[src/rtl/apb_pkg.sv]
// apb_pkg: shared APB widths, FSM state encoding and PSLVERR response constants.
package apb_pkg;
    localparam int ADDR_W = 32;
    localparam int DATA_W = 32;
    localparam int STRB_W = DATA_W / 8;

    typedef enum logic {
        IDLE   = 1'b0,
        ACCESS = 1'b1
    } state_t;

    localparam logic RESP_OKAY = 1'b0;
    localparam logic RESP_ERR  = 1'b1;
endpackage

[src/rtl/apb_reg_completer_if.sv]
// apb_reg_completer_if: APB bus bundle between the bridge (master) and the register completer (slave).
interface apb_reg_completer_if;
    import apb_pkg::*;
    logic [ADDR_W-1:0] paddr;
    logic              psel;
    logic              penable;
    logic              pwrite;
    logic [DATA_W-1:0] pwdata;
    logic [STRB_W-1:0] pstrb;
    logic [DATA_W-1:0] prdata;
    logic              pready;
    logic              pslverr;

    modport master (
        output paddr, psel, penable, pwrite, pwdata, pstrb,
        input  prdata, pready, pslverr
    );
    modport slave (
        input  paddr, psel, penable, pwrite, pwdata, pstrb,
        output prdata, pready, pslverr
    );
endinterface

[src/rtl/apb_reg_bank.sv]
// apb_reg_bank: RW register array with byte-strobe writes, a sampled read-only status
// register at the top index, and the read mux.
module apb_reg_bank
    import apb_pkg::*;
#(
    parameter int NUM_REGS = 8,
    parameter int IW       = $clog2(NUM_REGS)
) (
    input  logic              clk,
    input  logic              rst_n,
    input  logic              we,
    input  logic [IW-1:0]     idx,
    input  logic [DATA_W-1:0] wdata,
    input  logic [STRB_W-1:0] strb,
    input  logic [DATA_W-1:0] status_in,
    output logic [DATA_W-1:0] rdata,
    output logic [DATA_W-1:0] ctrl_out
);
    logic [DATA_W-1:0] regs [NUM_REGS];

    always_ff @(posedge clk or negedge rst_n) begin
        if (!rst_n) begin
            for (int i = 0; i < NUM_REGS; i++) regs[i] <= '0;
        end else begin
            for (int i = 0; i < NUM_REGS - 1; i++)
                for (int n = 0; n < STRB_W; n++)
                    if (we && idx == IW'(i) && strb[n]) regs[i][8*n +: 8] <= wdata[8*n +: 8];
            regs[NUM_REGS-1] <= status_in;
        end
    end

    assign rdata    = regs[idx];
    assign ctrl_out = regs[0];
endmodule

[src/rtl/apb_reg_completer.sv]
// apb_reg_completer: APB completer with a small register bank, fixed wait states and PSLVERR decode.
// Wait-state counter is compiled in only when APB_COMPLETER_WAIT_EN is defined.
module apb_reg_completer
    import apb_pkg::*;
#(
    parameter int              NUM_REGS    = 8,
    parameter logic [ADDR_W-1:0] BASE_ADDR = '0,
    parameter int              WAIT_CYCLES = 2
) (
    input  logic               s_apb_pclk,
    input  logic               s_apb_presetn,
    apb_reg_completer_if.slave s_apb,
    output logic [DATA_W-1:0]  ctrl_out,
    input  logic [DATA_W-1:0]  status_in
);
    localparam int IW = $clog2(NUM_REGS);

    if (NUM_REGS < 2 || NUM_REGS > 256 || BASE_ADDR[1:0] != 2'b00 ||
        WAIT_CYCLES < 0 || WAIT_CYCLES > 15) begin : g_bad_params
        $error("apb_reg_completer: illegal parameter set");
    end

    state_t            state;
    logic [ADDR_W-1:0] off;
    logic [ADDR_W-3:0] idx;
    logic              err;
    logic              done;
    logic              commit;
    logic [DATA_W-1:0] rdata;

    assign off = s_apb.paddr - BASE_ADDR;
    assign idx = off[ADDR_W-1:2];
    assign err = (off[1:0] != 2'b00) || (idx >= (ADDR_W-2)'(NUM_REGS)) ||
                 (s_apb.pwrite && idx == (ADDR_W-2)'(NUM_REGS - 1));

    assign s_apb.pready  = state == ACCESS && s_apb.psel && s_apb.penable && done;
    assign s_apb.pslverr = (s_apb.pready && err) ? RESP_ERR : RESP_OKAY;
    assign s_apb.prdata  = (s_apb.pready && !s_apb.pwrite && !err) ? rdata : '0;
    assign commit        = s_apb.pready && s_apb.pwrite && !err;

`ifdef APB_COMPLETER_WAIT_EN
    logic [3:0] cnt;
    assign done = cnt == 4'd0;

    always_ff @(posedge s_apb_pclk or negedge s_apb_presetn) begin
        if (!s_apb_presetn) begin
            state <= IDLE;
            cnt   <= '0;
        end else if (state == IDLE) begin
            if (s_apb.psel && !s_apb.penable) begin
                state <= ACCESS;
                cnt   <= 4'(WAIT_CYCLES);
            end
        end else if (!s_apb.psel || s_apb.pready) begin
            state <= IDLE;
        end else if (s_apb.penable) begin
            cnt <= cnt - 4'd1;
        end
    end
`else
    assign done = 1'b1;

    always_ff @(posedge s_apb_pclk or negedge s_apb_presetn) begin
        if (!s_apb_presetn) state <= IDLE;
        else if (state == IDLE) state <= (s_apb.psel && !s_apb.penable) ? ACCESS : IDLE;
        else if (!s_apb.psel || s_apb.pready) state <= IDLE;
    end
`endif

    // Out-of-range indices never commit or reach prdata, so truncation is safe.
    apb_reg_bank #(.NUM_REGS(NUM_REGS), .IW(IW)) u_bank (
        .clk       (s_apb_pclk),
        .rst_n     (s_apb_presetn),
        .we        (commit),
        .idx       (idx[IW-1:0]),
        .wdata     (s_apb.pwdata),
        .strb      (s_apb.pstrb),
        .status_in (status_in),
        .rdata     (rdata),
        .ctrl_out  (ctrl_out)
    );
endmodule
[src/flat_wrapper.sv]
// flat-port wrapper written by rule: the top's interface ports become plain ports
module apb_reg_completer_flat import apb_pkg::*;
#(
    parameter int              NUM_REGS    = 8,
    parameter logic [ADDR_W-1:0] BASE_ADDR = '0,
    parameter int              WAIT_CYCLES = 2
)
  (s_apb_pclk, s_apb_presetn, ctrl_out, status_in, s_apb_paddr, s_apb_psel, s_apb_penable, s_apb_pwrite, s_apb_pwdata, s_apb_pstrb, s_apb_prdata, s_apb_pready, s_apb_pslverr);
  apb_reg_completer_if s_apb_i ();
  input  logic s_apb_pclk;
  input  logic s_apb_presetn;
  output logic [DATA_W-1:0] ctrl_out;
  input  logic [DATA_W-1:0] status_in;
  input wire logic [$bits(s_apb_i.paddr)-1:0] s_apb_paddr;
  input wire logic [$bits(s_apb_i.psel)-1:0] s_apb_psel;
  input wire logic [$bits(s_apb_i.penable)-1:0] s_apb_penable;
  input wire logic [$bits(s_apb_i.pwrite)-1:0] s_apb_pwrite;
  input wire logic [$bits(s_apb_i.pwdata)-1:0] s_apb_pwdata;
  input wire logic [$bits(s_apb_i.pstrb)-1:0] s_apb_pstrb;
  output wire logic [$bits(s_apb_i.prdata)-1:0] s_apb_prdata;
  output wire logic [$bits(s_apb_i.pready)-1:0] s_apb_pready;
  output wire logic [$bits(s_apb_i.pslverr)-1:0] s_apb_pslverr;
  assign s_apb_i.paddr = s_apb_paddr;
  assign s_apb_i.psel = s_apb_psel;
  assign s_apb_i.penable = s_apb_penable;
  assign s_apb_i.pwrite = s_apb_pwrite;
  assign s_apb_i.pwdata = s_apb_pwdata;
  assign s_apb_i.pstrb = s_apb_pstrb;
  assign s_apb_prdata = s_apb_i.prdata;
  assign s_apb_pready = s_apb_i.pready;
  assign s_apb_pslverr = s_apb_i.pslverr;
  apb_reg_completer #(.NUM_REGS(NUM_REGS), .BASE_ADDR(BASE_ADDR), .WAIT_CYCLES(WAIT_CYCLES)) u_core (.s_apb_pclk(s_apb_pclk), .s_apb_presetn(s_apb_presetn), .s_apb(s_apb_i), .ctrl_out(ctrl_out), .status_in(status_in));
endmodule
[config.mk]
export PLATFORM = asap7
export DESIGN_NAME = apb_reg_completer_flat
export DESIGN_NICKNAME = d
export VERILOG_FILES = /design/src/rtl/apb_pkg.sv /design/src/rtl/apb_reg_completer_if.sv /design/src/rtl/apb_reg_bank.sv /design/src/rtl/apb_reg_completer.sv /design/src/flat_wrapper.sv
export SDC_FILE = /design/constraint.sdc
export NUM_CORES = 1
export LEC_CHECK = 0
export BUFFER_PORTS_ARGS = -buffer_cell BUFx2_ASAP7_75t_R
export CAP_MARGIN = 10
export CORE_MARGIN = 1.2
export CORE_UTILIZATION = 30
export CORNER = BC
export CTS_CLUSTER_DIAMETER = 10
export CTS_CLUSTER_SIZE = 24
export DETAILED_ROUTE_END_ITERATION = 8
export HOLD_SLACK_MARGIN = 5.0
export SLEW_MARGIN = 20
export SYNTH_ARGS = -nofsm -noshare
export SYNTH_HDL_FRONTEND = slang
export SYNTH_SLANG_ARGS = --single-unit
[constraint.sdc]
# times in ps, capacitances in fF
create_clock -name s_apb_pclk -period 430 [get_ports s_apb_pclk]
set_clock_uncertainty 15 [all_clocks]
set_input_delay 64.5 -clock s_apb_pclk [delete_from_list [all_inputs] [get_ports s_apb_pclk]]
set_output_delay 64.5 -clock s_apb_pclk [all_outputs]
set_load 2 [all_outputs]
==> flow_summary.json, run 1 <==
{
  "crit_buf_inv": 3,
  "postSynthAreaPerCell_sq_um": 0.1412,
  "syn_area_sq_um": 203.9,
  "postCtsSetupRepairBufs": 0,
  "wl_per_cell_um": 3.007,
  "crit_path_start_kind": "flip-flop",
  "ys_seq_elements": 257,
  "min_path_type": "input port to flip-flop",
  "rsz0062_at_grt": "no",
  "clockRootBuffer": "BUFx8",
  "cap_viol_max_count": 0,
  "cts.sinks": 257,
  "core_sq_um": 666.2,
  "viasPerCell": 8.112,
  "worst_ep_required_time_ps": 351,
  "hold_slack_ps": 8.745,
  "r2r_start": "u_core.state",
  "critPathCaptureType": "output pin",
  "ios": 171,
  "synthFlopType": "DFFASRHQNx1",
  "place.detailed.hpwl_um": 4041,
  "synthTopCellsByArea": "DFFASRHQNx1 (48%), AND5x1 (13%), BUFx2 (6.2%)",
  "setup_viol": 0,
  "ys_async_sr_fraction": 1.000,
  "clk_latency_ps": 68,
  "clock.fmax_mhz": 2692,
  "path_cells": "OR3x1 -> INVx2 -> AND4x1 -> BUFx3 -> OA211x2 -> BUFx2",
  "grt-ovfl-total": 0,
  "antenna_left": 0,
  "hold_violations": 0,
  "leakage_nw": 118.4,
  "relSlewSlack": 0.2412,
  "cts.path.max_buffers": 3,
  "crit_slowest_cell": "AND4x1",
  "synth_area_leader_cell": "DFFASRHQNx1",
  "first_iter_violations": 442,
  "cpLargestDelayFamily": "simple AND/OR/NAND/NOR gates",
  "outcome": "finished clean",
  "fin_tns_setup_ps": 0,
  "drc": 0,
  "hold_buffers": 101,
  "synth_cells": 1444,
  "synth_top_area_share": 0.4778,
  "die_y_um": 28.47,
  "critPathLaunch": "u_core.state",
  "finalNetCount": 1965,
  "die_w_um": 28.47,
  "numCtsBuffers": 18,
  "drtPass1Iterations": 4,
  "start_util": 0.3060,
  "globalplace.congestion": 0.5542,
  "rows": 95,
  "grt_pass1_wl_um": 9199,
  "yosys_warnings": 1,
  "clkTransAtPathRegs_ps": 15,
  "area_growth_pct": 18.49,
  "crit_fanout": 17,
  "critPathArrivalTime_ps": 292,
  "num-fill-cells": 3247,
  "htreeDepth": 1,
  "port_buffers": 170,
  "die_area_sq_um": 810.5,
  "grt_pass1_vias": 15050,
  "worstMarginPinSlew_ps": 242.8,
  "cts_resized": 0,
  "synth.distinct_cells": 29,
  "yosysMostFrequentCell": "DFFASRHQNx1",
  "synth_common_cells": "DFFASRHQNx1 (257), INVx1 (237), AND5x1 (225)",
  "path_class": "flip-flop to output pin",
  "drive_gt1_frac": 0.2902,
  "fin_crit_sh": 0.8639,
  "fin_crit_ps": 371.5,
  "diodes": 0,
  "yosysSeqAreaShare": 0.4778,
  "grt_start_max_net_pins": 139,
  "num_vias": 17110,
  "grtUsageTotal": 0.09098,
  "hp-start": "s_apb_penable",
  "max_stage_delay_ps": 44,
  "p_per_area_nw_per_um2": 6206,
  "wl_um": 6342,
  "peakVddDrop_mv": 2.903,
  "drv_slew": 0,
  "tritoncts": "done"
}
-- cells in the final DEF, fill, tap and decap left out, types with 2 or more instances in the layout --
cell type	instances
BUFx2	271
DFFASRHQNx1	257
TIEHIx1	257
INVx1	237
AND5x1	225
AO21x1	141
OA211x2	95
AO21x2	80
NAND2x1	67
BUFx3	37
OR3x1	36
AO221x1	33
OAI22x1	31
OR4x1	27
BUFx16f	17
OR4x2	10
BUFx6f	9
AND2x2	4
AND4x1	4
OR5x1	3
AND3x1	3
AOI21x1	3
BUFx8	3
INVx5	3
NOR2x1	2
OA21x2	2
CKINVDCx6p67	2
-- layer usage --
metal  wire [um]  track usage  vias up
M6             0            0        0
M2          2315       0.2181     9657
M1             -            -     5885
M3          3086       0.1848     1413
M5           162      0.01365        0
M7             0            0        -
M4           777      0.02721      154
-- cell families after synthesis --
group / synth area share
AND/OR/NAND/NOR: 0.2013
AO/OA/AOI/OAI: 0.2048
flip-flops: 0.4778
other: 0.0002145
buffers and inverters: 0.1158
-- state kept, by name, summed over array words and instances (netlist names) --
signal,flops
u_core.u_bank.regs,224
u_core.state,1
u_core.u_bank.ctrl_out,32
-- worst reg2reg max path, stage delays in order (launching register included) --
cell and delay [ps]:
DFFASRHQNx1 40, OR3x1 39, INVx2 27, AND4x1 46, BUFx3 31, AND5x1 37, AO21x1 14
-- stage by stage --
stage                     instances  worst slack, ps  area, sq um  utilization  power, mW
after floorplan                1700            119.0        215.1            -     0.6366
after global placement         1976            72.50        225.8       0.3389     0.7036
after detailed placement       1976            68.08        225.8       0.3389     0.7043
after CTS                      2108            57.46        241.3       0.3621      1.509
after global routing           2109            47.35        241.6       0.3626      1.543
final                          2109            58.54        241.6       0.3626      1.499
-- power breakdown --
group | switching, mW | internal [mW]
combinational | 0.122 | 0.0646
clock | 0.385 | 0.403
sequential | 0.00399 | 0.521
-- final timing paths --
check | to | slack (ps) | depth (start not counted)
min in group asynchronous | u_core.u_bank.regs[210] | 12 | 3
max in group asynchronous | u_core.u_bank.regs[98] | 297 | 4
worst max register to register | u_core.u_bank.regs[106] | 163 | 6
worst max-delay path | s_apb_prdata[6] | 59 | 6
worst min register to register | u_core.u_bank.regs[188] | 24 | 1
worst min-delay path | u_core.state | 9 | 4
-- cell type report --
class / instances / area [sq um] / area share
Timing Repair Buffer: 317 / 24.60 / 0.1018
Clock buffer: 21 / 5.803 / 0.02402
Sequential cell: 257 / 97.42 / 0.4033
Clock inverter: 10 / 2.289 / 0.009476
Tap cell: 238 / 6.940 / 0.02873
Multi-Input combinational cell: 771 / 82.86 / 0.3430
Tie cell: 257 / 11.24 / 0.04653
Inverter: 238 / 10.42 / 0.04315
Note: power is estimated with default switching activity, not from simulation.
==> inputs of run 2 (changes only) <==
Settings changed: ABC_AREA from default to 1.
==> run 2 against run 1 <==
Effect of this change: cell area is 11% higher; sequential power fell by 0.8%; first-iteration DRC count fell by 36%; maximum frequency down 2.3%; sequential share of layout area decreased by 4.0 points; core utilization decreased by 0.42 points; power grew 4.5%; worst hold slack got worse by 1.8 ps; count of clock-buffer cells in the layout is 3 higher; area after synthesis grew 11%; global-route usage down 0.98 points; largest cell class is now multi-input combinational cells.
==> flow_summary.json, run 2 <==
{
  "outcome": "finished clean",
  "worstMarginPinSlew_ps": 201.9,
  "num-fill-cells": 3549,
  "synth_top_area_share": 0.4287,
  "wl_um": 6111,
  "clock.fmax_mhz": 2629,
  "grt_pass1_vias": 15020,
  "p_per_area_nw_per_um2": 5846,
  "fin_tns_setup_ps": 0,
  "core_sq_um": 748.1,
  "finalNetCount": 2239,
  "ys_async_sr_fraction": 1.000,
  "syn_area_sq_um": 227.3,
  "yosys_warnings": 1,
  "cap_viol_max_count": 0,
  "port_buffers": 170,
  "ios": 171,
  "crit_slowest_cell": "BUFx3",
  "wl_m3_um": 2826,
  "antenna_left": 0,
  "path_class": "input port to output pin",
  "synth.distinct_cells": 26,
  "critPathArrivalTime_ps": 301,
  "largest-register": "u_core.u_bank.regs",
  "num_vias": 16400,
  "crit_end": "s_apb_prdata[16]",
  "reg2reg_to": "u_core.u_bank.regs[75]",
  "cts.sinks": 257,
  "setup_viol": 0,
  "worst_ep_required_time_ps": 351,
  "crit_path_start_kind": "input port",
  "register_area_sq_um": 97.42,
  "layout.cells.most_common": "NOR2x1",
  "dr_wl_m4_um": 621,
  "rsz0062_at_grt": "no",
  "grtUsageTotal": 0.08116,
  "yosysSeqAreaShare": 0.4287,
  "critPathCaptureType": "output pin",
  "hold_violations": 0,
  "clockRootBuffer": "BUFx8",
  "drive_gt1_frac": 0.1914,
  "relSlewSlack": 0.3692,
  "cts_resized": 0,
  "critPathLaunch": "s_apb_paddr[3]",
  "place.detailed.hpwl_um": 4149,
  "viasPerCell": 6.833,
  "multiInputGateArea_sq_um": 105.8,
  "die_w_um": 29.92,
  "layout_common_cells": "NOR2x1 (542), BUFx2 (306), DFFASRHQNx1 (257), TIEHIx1 (257), INVx1 (239)",
  "tritoncts": "done",
  "min_path_type": "input port to async pin",
  "drc": 0,
  "numCtsBuffers": 19,
  "drv_slew": 0,
  "max_stage_delay_ps": 50,
  "leakage_nw": 126.9,
  "rows": 101,
  "globalplace.congestion": 0.5429,
  "ff2ff_setup_slack_ps": 144,
  "clkTransAtPathRegs_ps": 12,
  "area_growth_pct": 17.96,
  "grt-ovfl-total": 0,
  "die_area_sq_um": 895.4,
  "postSynthAreaPerCell_sq_um": 0.1363,
  "synth_common_cells": "NOR2x1 (542), DFFASRHQNx1 (257), INVx1 (239)",
  "reg2regPathDepth": 8,
  "crit_fanout": 34,
  "yosysMostFrequentCell": "NOR2x1",
  "largest_reg_flops": 224,
  "htreeDepth": 1,
  "peakVddDrop_mv": 5.405,
  "ys_seq_elements": 257,
  "grt_start_max_net_pins": 96,
  "start_util": 0.3038,
  "synthFlopType": "DFFASRHQNx1",
  "path_cells": "BUFx2 -> NAND2x2 -> BUFx3 -> INVx1 -> BUFx3 -> AO21x1 -> OAI22x1 -> NOR2x1 -> BUFx2",
  "synthTopCellsByArea": "DFFASRHQNx1 (43%), NOR2x1 (21%), AOI21x1 (11%)",
  "fin_crit_sh": 0.8845,
  "grt_pass1_wl_um": 9037,
  "r2r_start": "u_core.state",
  "clk_latency_ps": 69,
  "synth_cells": 1667,
  "cts.path.max_buffers": 3,
  "wl_per_cell_um": 2.546,
  "drtPass1Iterations": 4,
  "die_y_um": 29.92,
  "drt-m2-wl_um": 2514,
  "synth_area_leader_cell": "DFFASRHQNx1",
  "diodes": 0,
  "fin_crit_ps": 380.3,
  "fin_area_sq_um": 268.1,
  "first_iter_violations": 284,
  "placed_area_sq_um": 249.2
}
==> run 2: cell count changes in the layout (fill, tap and decap cells not counted), sizes merged, moves of 36 or more <==
cell	before	now
NAND2	68	13
AOI21	3	224
NOR2	3	543
OA211	95	0
AO21	221	96
OR4	37	1
AND5	225	0
==> run 2: repair_timing <==
action	4_1_cts	5_1_grt
endpoints found under the hold margin	279	0
setup buffers	0	0
hold buffers	135	0
==> run 2: cells by family after synthesis <==
family | Yosys count | share of synthesized area
AND/OR/NAND/NOR | 598 | 0.2543
AO/OA/AOI/OAI | 416 | 0.2115
buffers and inverters | 395 | 0.1054
flip-flops | 257 | 0.4287
other | 1 | 0.0001925
==> run 2: through the flow <==
step	instances	total power, mW	setup slack, ps	hold WS (ps)	utilization
3_5_place_dp	2231	0.7201	50.81	32.30	0.3331
5_1_grt	2400	1.614	36.66	5.831	0.3584
3_3_place_gp	2231	0.7198	61.53	31.98	0.3331
2_1_floorplan	1923	0.6670	118.3	30.93	-
4_1_cts	2400	1.577	51.14	5.560	0.3584
6_report	2400	1.567	49.66	6.978	0.3584
==> run 2: worst min-delay path by stage <==
stage	slack [ps]	from	to
4_1_cts	6	s_apb_presetn	u_core.u_bank.regs[89]
6_report	7	s_apb_presetn	u_core.u_bank.regs[63]
5_1_grt	6	s_apb_presetn	u_core.u_bank.regs[89]
3_3_place_gp	32	u_core.u_bank.regs[176]	u_core.u_bank.regs[176]
2_1_floorplan	31	u_core.u_bank.regs[160]	u_core.u_bank.regs[160]
3_5_place_dp	32	u_core.u_bank.regs[178]	u_core.u_bank.regs[178]
==> run 2: area by class of cell <==
cell class              count  share of cell area
clock inverters            10             0.01022
multi-input cells        1014              0.3948
repair buffers            346             0.09953
clock buffers              24             0.02360
tie cells                 257             0.04193
inverters                 239             0.03900
flip-flops and latches    257              0.3634
well taps                 253             0.02752
==> run 2: critical path, delay by kind of cell <==
kind / cells / cell delay [ps]
AOI/OAI and AO/OA: 2 / 43
buffers and inverters: 5 / 138
and+or+nand+nor: 2 / 26
==> run 2: per-layer routing <==
metal | vias to the layer above | track usage | share of wire
M1 | 5855 | - | -
M2 | 9411 | 0.2066 | 0.41
M3 | 1034 | 0.1571 | 0.46
M4 | 98 | 0.02109 | 0.10
M5 | 0 | 0.01268 | 0.024
M6 | 0 | 0 | 0
M7 | - | 0 | 0
==> run 2: power by group <==
| part | switching (mW) | leakage [nW] | internal (mW) | total [mW] |
|---|---|---|---|---|
| Sequential | 0.00331 | 26.1 | 0.518 | 0.521 |
| Combinational | 0.147 | 93.4 | 0.0663 | 0.214 |
| Clock | 0.397 | 7.37 | 0.435 | 0.832 |
| Total | 0.547 | 127 | 1.02 | 1.57 |
